$ cat src/rtl/mem_bus_arbiter_if.sv
// Bus bundle for mem_bus_arbiter: fetch port, load/store port, shared memory
// bus and grant flags. The master modport is the arbiter's view; the slave
// modport is the view of everything around it (cpu stages plus memory slave).
interface mem_bus_arbiter_if #(
  parameter int ADDR_W = 32,
  parameter int DATA_W = 32
);
  localparam int BE_W = DATA_W / 8;

  // instruction fetch port
  logic [ADDR_W-1:0] i_address;
  logic              i_read;
  logic              i_waitrequest;
  logic [DATA_W-1:0] i_readdata;

  // load/store port
  logic [ADDR_W-1:0] d_address;
  logic              d_read;
  logic              d_write;
  logic [DATA_W-1:0] d_writedata;
  logic [BE_W-1:0]   d_byteenable;
  logic              d_waitrequest;
  logic [DATA_W-1:0] d_readdata;

  // shared memory bus
  logic [ADDR_W-1:0] address;
  logic              read;
  logic              write;
  logic [DATA_W-1:0] writedata;
  logic [BE_W-1:0]   byteenable;
  logic              waitrequest;
  logic [DATA_W-1:0] readdata;

  // ownership flags
  logic              grant_i;
  logic              grant_d;

  modport master (
    input  i_address, i_read,
    input  d_address, d_read, d_write, d_writedata, d_byteenable,
    input  waitrequest, readdata,
    output i_waitrequest, i_readdata,
    output d_waitrequest, d_readdata,
    output address, read, write, writedata, byteenable,
    output grant_i, grant_d
  );

  modport slave (
    output i_address, i_read,
    output d_address, d_read, d_write, d_writedata, d_byteenable,
    output waitrequest, readdata,
    input  i_waitrequest, i_readdata,
    input  d_waitrequest, d_readdata,
    input  address, read, write, writedata, byteenable,
    input  grant_i, grant_d
  );
endinterface

$ cat src/rtl/mem_bus_arbiter.sv
// Two-requester arbiter for the CPU's single Avalon-style memory port.
// Fetch (i) and load/store (d) compete; a registered owner state selects
// which requester drives the bus. Ties go to DATA_FIRST's choice unless
// the fetch port has lost STARVE_LIMIT arbitrations in a row.
module mem_bus_arbiter #(
  parameter int ADDR_W       = 32,
  parameter int DATA_W       = 32,
  parameter int STARVE_LIMIT = 4,
  parameter int DATA_FIRST   = 1
) (
  input  logic            clk,
  input  logic            reset,
  mem_bus_arbiter_if.master bus
);
  localparam int CNT_W = (STARVE_LIMIT < 1) ? 1 : $clog2(STARVE_LIMIT + 1);
  localparam logic [CNT_W-1:0] CNT_MAX = CNT_W'(STARVE_LIMIT);

  typedef enum logic [1:0] {IDLE, OWN_I, OWN_D} state_t;

  state_t            state, state_nx;
  logic [CNT_W-1:0]  starve_cnt, starve_nx;
  logic [DATA_W-1:0] i_hold, d_hold;
  logic [ADDR_W-1:0] addr_mux;
  logic              i_req, d_req, tie_to_i;

  assign i_req    = bus.i_read;
  assign d_req    = bus.d_read | bus.d_write;
  assign tie_to_i = (starve_cnt == CNT_MAX) || (DATA_FIRST == 0);
  assign bus.address = addr_mux;

  // Owner state and fetch starvation counter.
  always_ff @(posedge clk or negedge reset) begin
    if (!reset) begin
      state      <= IDLE;
      starve_cnt <= '0;
    end else begin
      state      <= state_nx;
      starve_cnt <= starve_nx;
    end
  end

  // Last completed read data per port, shown while that port is not owner.
  always_ff @(posedge clk or negedge reset) begin
    if (!reset) begin
      i_hold <= '0;
      d_hold <= '0;
    end else begin
      if (state == OWN_I && bus.i_read && !bus.waitrequest)
        i_hold <= bus.readdata;
      if (state == OWN_D && bus.d_read && !bus.d_write && !bus.waitrequest)
        d_hold <= bus.readdata;
    end
  end

  // Arbitration, completion detection and the state-selected bus mux.
  always_comb begin
    state_nx          = state;
    starve_nx         = starve_cnt;
    addr_mux          = '0;
    bus.read          = 1'b0;
    bus.write         = 1'b0;
    bus.writedata     = '0;
    bus.byteenable    = '0;
    bus.i_waitrequest = 1'b1;
    bus.d_waitrequest = 1'b1;
    bus.i_readdata    = i_hold;
    bus.d_readdata    = d_hold;
    bus.grant_i       = 1'b0;
    bus.grant_d       = 1'b0;

    unique case (state)
      IDLE: begin
        if (i_req && d_req) begin
          if (tie_to_i) begin
            state_nx  = OWN_I;
            starve_nx = '0;
          end else begin
            // d only wins while the counter is below its limit, so +1 saturates
            state_nx  = OWN_D;
            starve_nx = starve_cnt + CNT_W'(1);
          end
        end else if (i_req) begin
          state_nx  = OWN_I;
          starve_nx = '0;
        end else if (d_req) begin
          state_nx = OWN_D;
        end
      end

      OWN_I: begin
        addr_mux          = bus.i_address;
        bus.read          = bus.i_read;
        bus.byteenable    = '1;
        bus.i_waitrequest = bus.waitrequest;
        bus.i_readdata    = bus.readdata;
        bus.grant_i       = 1'b1;
        if (!i_req || !bus.waitrequest)
          state_nx = IDLE;
      end

      OWN_D: begin
        addr_mux          = bus.d_address;
        // a simultaneous read and write is treated as a write
        bus.write         = bus.d_write;
        bus.read          = bus.d_read & ~bus.d_write;
        bus.writedata     = bus.d_writedata;
        bus.byteenable    = bus.d_byteenable;
        bus.d_waitrequest = bus.waitrequest;
        bus.d_readdata    = bus.readdata;
        bus.grant_d       = 1'b1;
        if (!d_req || !bus.waitrequest)
          state_nx = IDLE;
      end

      default: state_nx = IDLE;
    endcase
  end
endmodule

$ cat src/flat_wrapper.sv
// flat-port wrapper written by rule: the top's interface ports become plain ports
module mem_bus_arbiter_flat 
#(
  parameter int ADDR_W       = 32,
  parameter int DATA_W       = 32,
  parameter int STARVE_LIMIT = 4,
  parameter int DATA_FIRST   = 1
)
  (clk, reset, bus_i_address, bus_i_read, bus_d_address, bus_d_read, bus_d_write, bus_d_writedata, bus_d_byteenable, bus_waitrequest, bus_readdata, bus_i_waitrequest, bus_i_readdata, bus_d_waitrequest, bus_d_readdata, bus_address, bus_read, bus_write, bus_writedata, bus_byteenable, bus_grant_i, bus_grant_d);
  mem_bus_arbiter_if #(.ADDR_W(ADDR_W), .DATA_W(DATA_W)) bus_i ();
  input  logic clk;
  input  logic reset;
  input wire logic [$bits(bus_i.i_address)-1:0] bus_i_address;
  input wire logic [$bits(bus_i.i_read)-1:0] bus_i_read;
  input wire logic [$bits(bus_i.d_address)-1:0] bus_d_address;
  input wire logic [$bits(bus_i.d_read)-1:0] bus_d_read;
  input wire logic [$bits(bus_i.d_write)-1:0] bus_d_write;
  input wire logic [$bits(bus_i.d_writedata)-1:0] bus_d_writedata;
  input wire logic [$bits(bus_i.d_byteenable)-1:0] bus_d_byteenable;
  input wire logic [$bits(bus_i.waitrequest)-1:0] bus_waitrequest;
  input wire logic [$bits(bus_i.readdata)-1:0] bus_readdata;
  output wire logic [$bits(bus_i.i_waitrequest)-1:0] bus_i_waitrequest;
  output wire logic [$bits(bus_i.i_readdata)-1:0] bus_i_readdata;
  output wire logic [$bits(bus_i.d_waitrequest)-1:0] bus_d_waitrequest;
  output wire logic [$bits(bus_i.d_readdata)-1:0] bus_d_readdata;
  output wire logic [$bits(bus_i.address)-1:0] bus_address;
  output wire logic [$bits(bus_i.read)-1:0] bus_read;
  output wire logic [$bits(bus_i.write)-1:0] bus_write;
  output wire logic [$bits(bus_i.writedata)-1:0] bus_writedata;
  output wire logic [$bits(bus_i.byteenable)-1:0] bus_byteenable;
  output wire logic [$bits(bus_i.grant_i)-1:0] bus_grant_i;
  output wire logic [$bits(bus_i.grant_d)-1:0] bus_grant_d;
  assign bus_i.i_address = bus_i_address;
  assign bus_i.i_read = bus_i_read;
  assign bus_i.d_address = bus_d_address;
  assign bus_i.d_read = bus_d_read;
  assign bus_i.d_write = bus_d_write;
  assign bus_i.d_writedata = bus_d_writedata;
  assign bus_i.d_byteenable = bus_d_byteenable;
  assign bus_i.waitrequest = bus_waitrequest;
  assign bus_i.readdata = bus_readdata;
  assign bus_i_waitrequest = bus_i.i_waitrequest;
  assign bus_i_readdata = bus_i.i_readdata;
  assign bus_d_waitrequest = bus_i.d_waitrequest;
  assign bus_d_readdata = bus_i.d_readdata;
  assign bus_address = bus_i.address;
  assign bus_read = bus_i.read;
  assign bus_write = bus_i.write;
  assign bus_writedata = bus_i.writedata;
  assign bus_byteenable = bus_i.byteenable;
  assign bus_grant_i = bus_i.grant_i;
  assign bus_grant_d = bus_i.grant_d;
  mem_bus_arbiter #(.ADDR_W(ADDR_W), .DATA_W(DATA_W), .STARVE_LIMIT(STARVE_LIMIT), .DATA_FIRST(DATA_FIRST)) u_core (.clk(clk), .reset(reset), .bus(bus_i));
endmodule
$ cat config.mk
export PLATFORM = asap7
export DESIGN_NAME = mem_bus_arbiter_flat
export DESIGN_NICKNAME = d
export VERILOG_FILES = /design/src/rtl/mem_bus_arbiter_if.sv /design/src/rtl/mem_bus_arbiter.sv /design/src/flat_wrapper.sv
export SDC_FILE = /design/constraint.sdc
export NUM_CORES = 1
export LEC_CHECK = 0
export BUFFER_PORTS_ARGS = -buffer_cell BUFx2_ASAP7_75t_R
export CAP_MARGIN = 30
export CORE_UTILIZATION = 47
export CORNER = TC
export CTS_CLUSTER_SIZE = 24
export DETAILED_ROUTE_END_ITERATION = 8
export HOLD_SLACK_MARGIN = 6.0
export PLACE_DENSITY = 0.93
export SETUP_SLACK_MARGIN = 2.0
export SYNTH_ARGS = -nofsm -noshare
export SYNTH_HDL_FRONTEND = slang
export SYNTH_SLANG_ARGS = --single-unit
$ cat constraint.sdc
# times in ps, capacitances in fF
create_clock -name clk -period 290 [get_ports clk]
set_input_delay 29 -clock clk [delete_from_list [all_inputs] [get_ports clk]]
set_output_delay 29 -clock clk [all_outputs]
set_load 0.5 [all_outputs]
$ cat asap7_excerpts/config.mk
# From asap7/config.mk (excerpt)
# A value set with ?= is a default, which the design's own settings replace.
export DONT_USE_CELLS          = *x1p*_ASAP7* *xp*_ASAP7*
export DONT_USE_CELLS          += SDF* ICG*
export MIN_ROUTING_LAYER       ?= M2
export MIN_CLK_ROUTING_LAYER   ?= M4
export MAX_ROUTING_LAYER       ?= M7
$ cat asap7_excerpts/tech.lef
# From asap7/lef/asap7_tech_1x_201209.lef (excerpt)
LAYER M2
  TYPE ROUTING ;
  DIRECTION HORIZONTAL ;
  WIDTH 0.018 ;
  PITCH 0.045 0.036 ;
END M2
LAYER M3
  TYPE ROUTING ;
  DIRECTION VERTICAL ;
  PITCH 0.036 ;
  WIDTH 0.018 ;
END M3
LAYER M4
  TYPE ROUTING ;
  DIRECTION HORIZONTAL ;
  PITCH 0.048 ;
  WIDTH 0.024 ;
END M4
LAYER M5
  TYPE ROUTING ;
  DIRECTION VERTICAL ;
  PITCH 0.048 ;
  WIDTH 0.024 ;
END M5
LAYER M6
  TYPE ROUTING ;
  DIRECTION HORIZONTAL ;
  PITCH 0.064 ;
  WIDTH 0.032 ;
END M6
LAYER M7
  TYPE ROUTING ;
  DIRECTION VERTICAL ;
  PITCH 0.064 ;
  WIDTH 0.032 ;
  TYPE ROUTING ;
  DIRECTION VERTICAL ;
END M7
# From asap7/lef/asap7sc7p5t_28_R_1x_220121a.lef (excerpt)
SITE asap7sc7p5t
  CLASS CORE ;
  SIZE 0.054 BY 0.270 ;
END asap7sc7p5t
$ cat asap7_excerpts/setRC.tcl
# From asap7/setRC.tcl (excerpt)
# Resistance in kohm and capacitance in fF, per um of wire. Final timing uses extracted values instead.
set_layer_rc -layer M2 -resistance 4.62311E-02 -capacitance 1.84542E-01
set_layer_rc -layer M3 -resistance 3.63251E-02 -capacitance 1.53955E-01
set_layer_rc -layer M4 -resistance 2.03083E-02 -capacitance 1.89434E-01
set_layer_rc -layer M5 -resistance 1.93005E-02 -capacitance 1.71593E-01
set_layer_rc -layer M6 -resistance 1.18619E-02 -capacitance 1.76146E-01
set_layer_rc -layer M7 -resistance 1.25311E-02 -capacitance 1.47030E-01
set_wire_rc -signal -resistance 3.23151E-02 -capacitance 1.73323E-01
set_wire_rc -clock -resistance 5.13971E-02 -capacitance 1.44549E-01
$ cat asap7_excerpts/cells.lib
/* Parts of the Liberty data used for synthesis and timing (excerpt, values as in the source). It
   holds, for a selection of cell families, the type with the most total area after synthesis (run
   1). It also covers part of the worst setup path after synthesis (run 1). Delay tables are given
   for some arcs of that path. Units and nominal conditions, the same in each file, are given once.
   Everything else is left out. */
/* asap7/lib/NLDM/asap7sc7p5t_AO_RVT_TT_nldm_211120.lib.gz */
library (asap7sc7p5t_AO_RVT_TT_nldm_211120) {
  delay_model : table_lookup;
  capacitive_load_unit (1,ff);
  leakage_power_unit : "1pW";
  time_unit : "1ps";
  voltage_unit : "1V";
  nom_temperature : 25;
  nom_voltage : 0.7;
  operating_conditions (PVT_0P7V_25C) {
    process : 1;
    temperature : 25;
    voltage : 0.7;
  }
  cell (AO21x1_ASAP7_75t_R) {
    area : 0.08748;
    leakage_power () {
      value : 121.333;
    }
    pin (Y) {
      direction : output;
      function : "(A1 * A2) + (B)";
      max_capacitance : 46.08;
    }
    pin (A1) {
      direction : input;
      capacitance : 0.556025;
    }
    pin (A2) {
      direction : input;
      capacitance : 0.57002;
    }
    pin (B) {
      direction : input;
      capacitance : 0.570737;
    }
  }
}
/* asap7/lib/NLDM/asap7sc7p5t_INVBUF_RVT_TT_nldm_220122.lib.gz */
library (asap7sc7p5t_INVBUF_RVT_TT_nldm_211120) {
  lu_table_template (delay_template_7x7_x1) {
    variable_1 : input_net_transition;
    variable_2 : total_output_net_capacitance;
  }
  cell (INVx2_ASAP7_75t_R) {
    area : 0.05832;
    pin (Y) {
      direction : output;
      function : "!A";
      max_capacitance : 92.16;
      timing () {
        related_pin : "A";
        timing_sense : negative_unate;
        timing_type : combinational;
        cell_rise (delay_template_7x7_x1) {
          index_1 ("5, 10, 20, 40, 80, 160, 320");
          index_2 ("1.44, 2.88, 5.76, 11.52, 23.04, 46.08, 92.16");
          values ( \
            "6.49347, 9.41474, 15.2047, 26.5584, 49.3146, 94.8683, 185.85", \
            "8.27935, 11.1874, 16.9408, 28.3718, 51.0889, 96.5722, 187.521", \
            "11.0707, 14.8192, 20.7805, 32.1129, 54.7735, 100.292, 191.147", \
            "14.8689, 20.0835, 27.8112, 39.6002, 62.1793, 107.58, 198.812", \
            "20.0249, 27.2426, 38.1003, 53.869, 77.4781, 122.866, 213.88", \
            "27.0267, 36.9854, 52.263, 74.0819, 105.708, 153.744, 243.782", \
            "36.7686, 50.5268, 71.2707, 101.886, 145.512, 209.626, 305.512" \
          );
        }
      }
    }
    pin (A) {
      direction : input;
      capacitance : 1.19281;
    }
  }
}
/* asap7/lib/NLDM/asap7sc7p5t_OA_RVT_TT_nldm_211120.lib.gz */
library (asap7sc7p5t_OA_RVT_TT_nldm_211120) {
  cell (OA21x2_ASAP7_75t_R) {
    area : 0.10206;
    leakage_power () {
      value : 177.822;
    }
    pin (Y) {
      direction : output;
      function : "(A1 * B) + (A2 * B)";
      max_capacitance : 92.16;
    }
    pin (A1) {
      direction : input;
      capacitance : 0.554684;
    }
    pin (A2) {
      direction : input;
      capacitance : 0.584891;
    }
    pin (B) {
      direction : input;
      capacitance : 0.572654;
    }
  }
}
/* asap7/lib/NLDM/asap7sc7p5t_SEQ_RVT_TT_nldm_220123.lib */
library (asap7sc7p5t_SEQ_RVT_TT_nldm_220123) {
  lu_table_template (delay_template_7x7) {
    variable_1 : input_net_transition;
    variable_2 : total_output_net_capacitance;
  }
  cell (DFFASRHQNx1_ASAP7_75t_R) {
    area : 0.37908;
    leakage_power () {
      value : 288.555;
    }
    pin (QN) {
      direction : output;
      function : "IQN";
      max_capacitance : 46.08;
      timing () {
        related_pin : "CLK";
        timing_sense : non_unate;
        timing_type : rising_edge;
        cell_fall (delay_template_7x7) {
          index_1 ("5, 10, 20, 40, 80, 160, 320");
          index_2 ("0.72, 1.44, 2.88, 5.76, 11.52, 23.04, 46.08");
          values ( \
            "52.3163, 58.133, 67.2161, 80.6453, 102.26, 141.037, 216.121", \
            "54.0278, 59.8579, 68.9454, 82.3745, 103.994, 142.767, 217.848", \
            "57.3852, 63.2169, 72.3062, 85.7377, 107.359, 146.133, 221.215", \
            "63.0432, 68.8819, 77.9739, 91.4094, 113.046, 151.79, 226.828", \
            "71.2421, 77.1001, 86.1947, 99.6339, 121.274, 160.028, 235.072", \
            "82.509, 88.3227, 97.4044, 110.844, 132.466, 171.227, 246.26", \
            "97.6352, 103.419, 112.47, 125.896, 147.549, 186.348, 261.403" \
          );
        }
      }
    }
    pin (CLK) {
      direction : input;
      capacitance : 0.462899;
    }
    pin (D) {
      direction : input;
      capacitance : 0.561679;
    }
    pin (RESETN) {
      direction : input;
      capacitance : 0.73979;
    }
    pin (SETN) {
      direction : input;
      capacitance : 1.07945;
    }
    ff (IQN,IQNN) {
      clear : "!SETN";
      clocked_on : "CLK";
      next_state : "!D";
      preset : "!RESETN";
    }
  }
}
/* asap7/lib/NLDM/asap7sc7p5t_SIMPLE_RVT_TT_nldm_211120.lib.gz */
library (asap7sc7p5t_SIMPLE_RVT_TT_nldm_211120) {
  lu_table_template (delay_template_7x7_x1) {
    variable_1 : input_net_transition;
    variable_2 : total_output_net_capacitance;
  }
  cell (NOR2x1_ASAP7_75t_R) {
    area : 0.08748;
    leakage_power () {
      value : 82.0628;
    }
    pin (Y) {
      direction : output;
      function : "(!A * !B)";
      max_capacitance : 46.08;
      timing () {
        related_pin : "B";
        timing_sense : negative_unate;
        timing_type : combinational;
        cell_fall (delay_template_7x7_x1) {
          index_1 ("5, 10, 20, 40, 80, 160, 320");
          index_2 ("0.72, 1.44, 2.88, 5.76, 11.52, 23.04, 46.08");
          values ( \
            "7.43746, 9.9339, 14.7059, 24.0768, 42.7838, 80.1094, 154.764", \
            "9.06089, 11.5417, 16.4448, 25.7787, 44.5342, 81.8424, 156.466", \
            "11.6821, 14.8341, 19.867, 29.299, 48.0189, 85.2409, 159.968", \
            "15.2783, 19.5744, 26.2043, 36.3938, 55.0684, 92.5107, 166.811", \
            "20.1884, 25.9605, 35.1044, 48.7026, 69.7167, 107.044, 181.205", \
            "26.9752, 34.8514, 47.2917, 66.0905, 94.0984, 135.964, 210.14", \
            "36.3657, 47.0843, 63.6853, 89.4632, 127.108, 184.665, 268.804" \
          );
        }
      }
    }
    pin (A) {
      direction : input;
      capacitance : 1.00136;
    }
    pin (B) {
      direction : input;
      capacitance : 1.01718;
    }
  }
}
# Use of the excerpt's cells after synthesis (run 1)
# synth_cells_by_type
cell_type,count,total_area_um2
DFFASRHQNx1,69,26.157
AO21x1,105,9.185
NOR2x1,97,8.486
OA21x2,32,3.266
INVx2,1,0.058
types not in the excerpt (21),171,17.175
all cells,475,64.327

# Slew, load and delay along the worst setup path after synthesis (run 1)
# OpenSTA, ideal clock, no wires.
# synth_launch
path_type,reg2out
launch_clock_arrival_ps,0.0
# synth_arcs
cell_type,pins,edge_in_out,input_slew_ps,fanout,load_cap_fF,arc_delay_ps
DFFASRHQNx1,CLK->QN,rise->fall,0.0,4,3.25,67.2
INVx2,A->Y,fall->rise,40.5,4,2.08,17.3
AND2x2,B->Y,rise->rise,19.5,3,1.70,24.6
BUFx3,A->Y,rise->rise,13.0,10,6.40,25.6
BUFx3,A->Y,rise->rise,22.9,10,10.17,33.7
NOR2x1,B->Y,rise->fall,33.8,1,0.57,13.3
AO21x1,B->Y,fall->fall,14.6,1,0.50,22.3
# synth_path_end
t_arrival_ps,204.0
required_ps,261.0
setup_slack_ps,57.0

==> run metrics, run 1 <==
status finished with violations; failing checks setup timing; Crit. path cell count 6; Final Routed Wirelength 2180 µm; flops & latches, synth 69; fin nets 1024; Post-Layout Cell Count 977; setup slack, reg-to-reg 0.8 ps; Max Fclk 3240 MHz; final worst setup slack -18.3 ps; number of H-tree levels 3; Worst Setup SP u_core.state[1]; first-pass GRT wire length 3080 µm; HP Class in2reg; Starting Density 0.475; Crit Path Max Fanout 8; CTS clk-pin slew, worst paths 24 ps; Area Growth Syn to Fin 57.8%; fillcell total 564; final-report max-slew violation count 0; Seq/Total Area, Yosys 0.407; Clock Sinks 69; leakage 81.8 nW; Worst R2R End u_core.d_hold[24]; worst setup path end bus_i_readdata[27]; placed insts 874; Final Cycle Share 1.06; die area 188 µm²; Final setup viols 134; vias 6673; Worst Path Buf+Inv 3; Worst Hold Depth 3; root buf cell BUFx4; Via density 6.83; Min Clock Period, post-route 308 ps; Crit Path Class reg2out; Synth Warn # 1; slowest stage delay, CP 69 ps; Congestion Overflow GR 0; largest net degree at the start of global routing 51; floorplan die width 13.7 µm; Antenna diodes 0; R2R cell count 6; Slew HR 0.608; Placer Congestion 0.611; clk_skew 4.61 ps; critical path startpoint category flop; Rows 43; initial DRC count 226; Synth cell types 26; Setup crit end kind output pin; CORE AREA 135 µm²; Syn Inst Count 475; RSZ-0062 raised after global routing true; IO Port Bufs 275; number of global-route vias before repair 6001; clk buf depth 2; TritonCTS Buffers 9; CP Data Required Time 261 ps; Hold WS 8.57 ps; maxcap violations 0; crit path DAT 279 ps; Worst VDD drop 10100 µV; post-layout util 0.750; drt wl/cell 2.23 µm; HPWL after detailed placement 1350 µm; critical path, cell by cell BUFx3 -> AND2x6 -> BUFx16f -> NOR2x1 -> AO21x1 -> BUFx2; Ports 276; reg2reg start u_core.state[1]; drt pass-1 iters 4; post-detailed-route count of antenna-violating nets 0; CTS tree done; syn_area_per_cell 0.135 µm²; layout cell share with drive strength beyond 1 0.558; Tot GR Track Use 0.127; Synth Cell Area 64.3 µm²; die outline height 13.7 µm; Worst path top cell family by delay buffers and inverters; final hold violation count 0; Slew @ Worst Pin 125 ps; critical path's slowest cell DFFASRHQNx1; number of remaining DRC errors 0; Power Dens Cells 23900 nW/µm²; Clock Latency Late Sink 62 ps
[cells by family after synthesis]
group / Yosys count / share of synthesized area
AO/OA/AOI/OAI: 172 / 0.272
buffers and inverters: 54 / 0.0750
flip-flops: 69 / 0.407
other: 1 / 0.000680
AND/OR/NAND/NOR: 179 / 0.246
[Yosys cell counts, drive strengths merged]
library cell / count / area share
AO21: 105 / 0.14
NOR2: 97 / 0.13
DFFASRHQN: 69 / 0.41
BUF: 44 / 0.068
AND3: 36 / 0.049
NAND2: 33 / 0.045
AO22: 32 / 0.073
OA21: 32 / 0.051
INV: 10 / 0.0075
AND4: 3 / 0.0048
OR3: 3 / 0.0041
AND2: 2 / 0.0036
OR2: 2 / 0.0027
AND5: 1 / 0.0018
AO32: 1 / 0.0018
OA211: 1 / 0.0018
OAI21: 1 / 0.0018
OR4: 1 / 0.0016
OR5: 1 / 0.0018
TIEHI: 1 / 0.00068
[worst min-delay path by stage]
stage                      from                end  slack (ps)
5_1_grt        bus_readdata[15]  u_core.i_hold[15]           5
3_5_place_dp              reset  u_core.i_hold[12]          45
6_report       bus_readdata[23]  u_core.i_hold[23]           9
4_1_cts        bus_readdata[21]  u_core.i_hold[21]           6
3_3_place_gp              reset  u_core.i_hold[12]          45
2_1_floorplan             reset   u_core.d_hold[0]           8
[power by group]
part / leakage, nW / total, mW / switching, mW / internal [mW]
clock: 2.20 / 0.202 / 0.0987 / 0.103
sequential: 12.6 / 0.664 / 0.162 / 0.502
combinational: 67.0 / 1.56 / 0.608 / 0.948
total: 81.8 / 2.42 / 0.869 / 1.55
[per-stage QoR]
| step | total power [mW] | TNS [ps] | setup slack, ps | cell area [µm²] |
|---|---|---|---|---|
| global placement | 1.86 | 0 | 20.6 | 87.3 |
| floorplan | 1.45 | 0 | 57.0 | 67.3 |
| CTS | 2.28 | -986 | -14.3 | 97.6 |
| detailed placement | 1.87 | 0 | 17.7 | 87.3 |
| finish | 2.42 | -1407 | -18.3 | 102 |
| global route | 2.50 | -2639 | -28.2 | 102 |
[sequential cells by signal (all words and copies together) (netlist names)]
register and count:
u_core.i_hold 32, u_core.starve_cnt 3, u_core.d_hold 32, u_core.state 2
[repair_timing]
action,in CTS,in global routing
endpoints found under the setup margin,124,161
gates cloned,16,7
setup buffers,8,3
pin swaps,9,0
hold buffers,38,16
hold endpoints to repair,83,24
gates resized for setup,75,49
[routing by layer]
metal | up-vias | routed length [µm] | global-route usage
M1 | 2391 | - | -
M4 | 190 | 344 | 0.0741
M6 | 0 | 0 | 0
M7 | - | 0 | 0
M3 | 674 | 1020 | 0.236
M2 | 3418 | 670 | 0.260
M5 | 0 | 147 | 0.0589
[cells in the final DEF (no fill, tap or decap), types with 2 or more instances in the layout]
cell,count
BUFx3,53
AND3x1,36
BUFx6f,6
AO21x1,105
BUFx10,3
BUFx8,2
AND2x4,4
BUFx4f,6
NOR2x2,33
INVx3,2
AND2x6,2
INVx1,8
AND4x1,3
BUFx4,12
DFFASRHQNx1,69
NAND2x1,32
OA21x2,32
NOR2x1,64
BUFx16f,2
TIEHIx1,69
BUFx2,289
OR3x1,3
OR2x2,2
AO22x2,32
BUFx12f,11
[layout make-up]
type / instances / area [µm²] / area share
sequential: 69 / 26.2 / 0.258
tie: 69 / 3.02 / 0.0297
inverter: 10 / 0.481 / 0.00474
multi-input combinational: 356 / 36.1 / 0.355
timing repair buffer: 371 / 31.5 / 0.310
tap: 86 / 2.51 / 0.0247
clock buffer: 14 / 1.62 / 0.0159
clock inverter: 2 / 0.175 / 0.00172
[tightest hold or removal path, cell delays in order]
cell and delay [ps]:
BUFx2 15, BUFx2 21, AO21x1 21
Power figures use the tool's default switching activity.
==> inputs of run 2 (changes only) <==
- CAP_MARGIN: 30 -> not set
- CELL_PAD_IN_SITES_DETAIL_PLACEMENT: not set -> 0
- CELL_PAD_IN_SITES_GLOBAL_PLACEMENT: not set -> 1
- CORE_UTILIZATION: 47 -> 37
- PLACE_DENSITY: 0.93 -> 0.95
- clock period: 290 -> 393 ps (I/O delays scaled with it)
==> run 2 against run 1 <==
Net effect: the run now ends clean; count of clock-buffer cells in the layout up 1; core utilization down 21 points; critical path depth down 2; global-route usage decreased by 3.5 points; sequential cell count stayed put; register-to-register slack better by 120 ps; total power shrank 36%; via count down 10%; clock skew fell by 1.1 ps; non-clock buffer count is 50 lower; critical endpoint is now bus_address[31]; largest power group unchanged.
==> run metrics, run 2 (synthesis gave the netlist of run 1 again) <==
IO Port Bufs 275 (unchanged); critical path's slowest cell DFFASRHQNx1 (unchanged); Crit Path Max Fanout 102 (was 8); clk_skew 3.55 ps (was 4.61 ps); status finished clean (was finished with violations); clk buf depth 2 (unchanged); Worst Path Buf+Inv 2 (was 3); final hold violation count 0 (unchanged); Antenna diodes 0 (unchanged); maxcap violations 0 (unchanged); Power Dens Cells 16800 nW/µm² (was 23900 nW/µm²); Final Routed Wirelength 1780 µm (was 2180 µm); Hold WS 12.3 ps (was 8.57 ps); die outline height 15.2 µm (was 13.7 µm); number of H-tree levels 3 (unchanged); first-pass GRT wire length 2730 µm (was 3080 µm); reg2reg start u_core.state[1] (unchanged); number of global-route vias before repair 5619 (was 6001); Worst VDD drop 4940 µV (was 10100 µV); post-detailed-route count of antenna-violating nets 0 (unchanged); CTS tree done (unchanged); layout cell share with drive strength beyond 1 0.488 (was 0.558); root buf cell BUFx4 (unchanged); Worst path top cell family by delay flip-flops (was buffers and inverters); Via density 6.41 (was 6.83); drt pass-1 iters 3 (was 4); RSZ-0062 raised after global routing false (was true); number of remaining DRC errors 0 (unchanged); Congestion Overflow GR 0 (unchanged); final-report max-slew violation count 0 (unchanged); TritonCTS Buffers 9 (unchanged); critical path, cell by cell AND2x2 -> BUFx8 -> AO22x2 -> BUFx2 (was BUFx3 -> AND2x6 -> BUFx16f -> NOR2x1 -> AO21x1 -> BUFx2); Starting Density 0.378 (was 0.475); final worst setup slack 11.0 ps (was -18.3 ps); fin nets 969 (was 1024); Slew HR 0.462 (was 0.608); CTS clk-pin slew, worst paths 22 ps (was 24 ps); largest net degree at the start of global routing 103 (was 51); critical path startpoint category flop (unchanged); HP Class in2async (was in2reg); Final Power 1.54 mW (was 2.42 mW); most frequent cells in the layout 309 x BUFx2, 105 x AO21x1, 97 x NOR2x1, 69 x DFFASRHQNx1, 69 x TIEHIx1 (was 289 x BUFx2, 105 x AO21x1, 69 x DFFASRHQNx1, 69 x TIEHIx1, 64 x NOR2x1); leakage 65.7 nW (was 81.8 nW); floorplan die width 15.2 µm (was 13.7 µm); Final setup viols 0 (was 134); Tot GR Track Use 0.0917 (was 0.127); HPWL after detailed placement 1320 µm (was 1350 µm); Setup crit end kind output pin (unchanged); initial DRC count 127 (was 226); fillcell total 935 (was 564); Max Fclk 2620 MHz; largest registers u_core.d_hold x32, u_core.i_hold x32, u_core.starve_cnt x3 (unchanged); Placer Congestion 0.617 (was 0.611); Worst Setup SP u_core.state[1] (unchanged); crit path DAT 343 ps (was 279 ps); Slew @ Worst Pin 172 ps (was 125 ps); vias 5978 (was 6673); most common cell after layout, fill and taps aside BUFx2 (unchanged); Final Cycle Share 0.972; Clock Sinks 69 (unchanged); Ports 276 (unchanged); sum of negative setup slack 0 ps (was -1407 ps); slowest stage delay, CP 89 ps (was 69 ps); Crit Path Class reg2out (unchanged); DP Worst Slack 74.7 ps (was 17.7 ps); drt wl/cell 1.91 µm (was 2.23 µm); Clock Latency Late Sink 63 ps (was 62 ps); Rows 48 (was 43); Area Growth Syn to Fin 42.7% (was 57.8%); CP Data Required Time 354 ps (was 261 ps); CORE AREA 170 µm² (was 135 µm²); die area 231 µm² (was 188 µm²); Min Clock Period, post-route 382 ps
-- run 2: changes by cell type in the layout (fill, tap and decap cells not counted), moves of 6 or more --
cell     change
NOR2x1      +33
BUFx12f     -11
BUFx2       +20
BUFx4f       -6
BUFx3       -46
NOR2x2      -33
-- run 2: path summary, 6_finish.rpt --
path / endpoint / slack [ps] / cells after the start
max reg2reg: u_core.d_hold[5] / 117 / 4
min in group clk: u_core.i_hold[11] / 16 / 3
min reg2reg: u_core.d_hold[27] / 72 / 2
max: bus_address[31] / 11 / 4
max in group asynchronous: u_core.d_hold[25] / 276 / 3
min: u_core.d_hold[0] / 12 / 2
-- run 2: stage by stage --
stage          std cells  utilization  area, µm²
2_1_floorplan        543            -       67.3
3_3_place_gp         881        0.512       87.1
3_5_place_dp         881        0.512       87.1
4_1_cts              930        0.538       91.6
5_1_grt              932        0.540       91.8
6_report             932        0.540       91.8
-- run 2: worst reg2reg max path: cells and delay by family (launching register included) --
kind,cells,stage delay [ps]
AOI/OAI and AO/OA,1,25
DFF,1,89
and+or+nand+nor,2,99
buffers and inverters,1,45
-- run 2: layout make-up --
class | instances | area [µm²] | share of cell area
clock buffers | 15 | 1.95 | 0.0213
clock inverters | 1 | 0.0875 | 0.000953
inverters | 10 | 0.481 | 0.00524
flip-flops and latches | 69 | 26.2 | 0.285
tie cells | 69 | 3.02 | 0.0329
well taps | 96 | 2.80 | 0.0305
multi-input cells | 351 | 33.3 | 0.363
repair buffers | 321 | 24.0 | 0.261
-- run 2: routing by layer --
layer  part of all wire  up-vias  wire length (µm)  track usage
M6                    0        0                 0            0
M3                 0.41      444               735        0.151
M4                 0.14      200               248       0.0569
M2                 0.35     3058               628        0.193
M7                    0        -                 0            0
M1                    -     2276                 -            -
M5                0.096        0               171       0.0571
-- run 2: what timing repair did --
action | 4_1_cts | 5_1_grt
hold buffers | 33 | 0
setup endpoints to repair | 0 | 33
hold endpoints to repair | 71 | 0
setup buffers | 0 | 2
resized for setup | 0 | 1
-- run 2: power by group --
part	internal (mW)	switching, mW	total, mW
sequential	0.370	0.100	0.470
combinational	0.539	0.362	0.902
clock	0.0933	0.0731	0.166
total	1.00	0.536	1.54
==> inputs of run 3 (changes only) <==
- CORE_MARGIN: not set -> 1.5
- SETUP_SLACK_MARGIN: 2.0 -> 20.0
==> run 3 against run 2 <==
Net effect: clock skew down 0.48 ps; design area up 0.33%; count of clock-buffer cells in the layout grew 1; sequential cell count is the same; maximum frequency is 4.1% higher; clock power shrank 11%.
==> run metrics, run 3 (synthesis gave the netlist of run 1 again) <==
final worst setup slack 25.9 ps (was 11.0 ps); drt pass-1 iters 3 (unchanged); die area 262 µm² (was 231 µm²); Antenna diodes 0 (unchanged); HP Class in2reg (was in2async); status finished clean (unchanged); Crit Path Max Fanout 41 (was 102); Slew @ Worst Pin 205 ps (was 172 ps); layout cell share with drive strength beyond 1 0.491 (was 0.488); Crit Path Class reg2out (unchanged); leakage 66.2 nW (was 65.7 nW); wire length on M3 860 µm (was 735 µm); number of H-tree levels 3 (unchanged); post-detailed-route count of antenna-violating nets 0 (unchanged); Congestion Overflow GR 0 (unchanged); Setup crit end kind output pin (unchanged); Placer Congestion 0.580 (was 0.617); sum of negative setup slack 0 ps (unchanged); final hold violation count 0 (unchanged); die outline height 16.2 µm (was 15.2 µm); vias 5997 (was 5978); Clock Sinks 69 (unchanged); clock power share 0.096 (was 0.108); net switching power 0.540 mW (was 0.536 mW); TritonCTS Buffers 9 (unchanged); Tot GR Track Use 0.0879 (was 0.0917); CTS tree done (unchanged); switching part of the total 0.351 (was 0.348); Hold WS 14.9 ps (was 12.3 ps); Worst VDD drop 3740 µV (was 4940 µV); Final setup viols 0 (unchanged); Clock Latency Late Sink 63 ps (about the same); number of remaining DRC errors 0 (unchanged); Slew HR 0.358 (was 0.462); Final Cycle Share 0.934 (was 0.972); floorplan die width 16.2 µm (was 15.2 µm); Area Growth Syn to Fin 43.1% (was 42.7%); Power Dens Cells 16700 nW/µm² (was 16800 nW/µm²); Rows 48 (unchanged); largest net degree at the start of global routing 43 (was 103); Final Routed Wirelength 1970 µm (was 1780 µm); DP Worst Slack 81.1 ps (was 74.7 ps); root buf cell BUFx4 (unchanged); routed length on M2 664 µm (was 628 µm); CORE AREA 170 µm² (unchanged); final-report max-slew violation count 0 (unchanged); initial DRC count 133 (was 127); maxcap violations 0 (unchanged); most frequent cells in the layout 312 x BUFx2, 105 x AO21x1, 97 x NOR2x1, 69 x DFFASRHQNx1, 69 x TIEHIx1 (was 309 x BUFx2, 105 x AO21x1, 97 x NOR2x1, 69 x DFFASRHQNx1, 69 x TIEHIx1); sequential power share 0.304 (was 0.306); clk_skew 3.07 ps (was 3.55 ps); fin nets 974 (was 969); number of global-route vias before repair 5626 (was 5619); CTS clk-pin slew, worst paths 23 ps (was 22 ps); crit path DAT 328 ps (was 343 ps); Ports 276 (unchanged); Starting Density 0.378 (unchanged); Min Clock Period, post-route 367 ps (was 382 ps); first-pass GRT wire length 2960 µm (was 2730 µm); largest registers u_core.d_hold x32, u_core.i_hold x32, u_core.starve_cnt x3 (unchanged); critical path startpoint category flop (unchanged); routed wl M4 240 µm (was 248 µm); drt wl/cell 2.10 µm (was 1.91 µm); Via density 6.40 (was 6.41); IO Port Bufs 275 (unchanged); Combinational Power Share 0.600 (was 0.586); HPWL after detailed placement 1510 µm (was 1320 µm); internal power 0.998 mW (was 1.00 mW); RSZ-0062 raised after global routing false (unchanged); most common cell after layout, fill and taps aside BUFx2 (unchanged); Max Fclk 2720 MHz (was 2620 MHz); CP Data Required Time 354 ps (about the same); clk buf depth 2 (unchanged)
[run 3: changes by cell type in the layout (fill, tap and decap cells not counted), moves of 2 or more]
cell / change
BUFx6f: -3
BUFx12f: +2
BUFx2: +3
BUFx3: +7
BUFx10: -2
[run 3: through the flow]
step | instance area (µm²) | std cells | utilization | power, mW
finish | 92.1 | 937 | 0.541 | 1.54
global route | 92.1 | 937 | 0.541 | 1.61
CTS | 91.5 | 933 | 0.538 | 1.54
detailed placement | 87.2 | 883 | 0.513 | 1.38
global placement | 87.2 | 883 | 0.513 | 1.37
floorplan | 67.3 | 543 | - | 1.07
[run 3: routing by layer]
metal,vias to the layer above,track usage,share of wire
M5,0,0.0523,0.10
M4,211,0.0554,0.12
M3,425,0.156,0.44
M6,0,0,0
M2,3075,0.174,0.34
M1,2286,-,-
M7,-,0,0
[run 3: cell type report]
class,instances,area (µm²)
fill,953,78.0
multi-input combinational,351,33.4
sequential,69,26.2
timing repair buffer,326,24.5
tie,69,3.02
tap,96,2.80
clock buffer,16,1.76
inverter,10,0.481
[run 3: timing repair]
item	in CTS	in global routing
resized for setup	0	3
hold buffers	32	1
hold endpoints to repair	64	1
cloned	0	0
setup endpoints to repair	10	47
setup buffers	2	3
[run 3: final timing paths]
check	start	end	slack, ps	cells past startpoint
worst max-delay path	u_core.state[1]	bus_i_readdata[20]	26	6
worst min-delay path	bus_readdata[20]	u_core.i_hold[20]	15	3
worst max register to register	u_core.state[1]	u_core.d_hold[21]	91	6
worst min register to register	u_core.d_hold[30]	u_core.d_hold[30]	72	2
max in group asynchronous	reset	u_core.d_hold[9]	272	3
min in group asynchronous	reset	u_core.i_hold[12]	18	2
[run 3: worst max-delay path, stage by stage, from the launching register on]
cell,delay [ps]
DFFASRHQNx1,73
BUFx3,27
AND2x4,36
BUFx12f,28
NOR2x1,21
AO21x1,26
BUFx2,21
[run 3: power by group through the flow]
stage / logic, mW / clock network, mW / registers, mW
2_1_floorplan: 0.611 / 0 / 0.462
3_3_place_gp: 0.897 / 0 / 0.474
3_5_place_dp: 0.901 / 0 / 0.474
4_1_cts: 0.917 / 0.151 / 0.467
5_1_grt: 0.975 / 0.158 / 0.474
6_report: 0.922 / 0.148 / 0.467
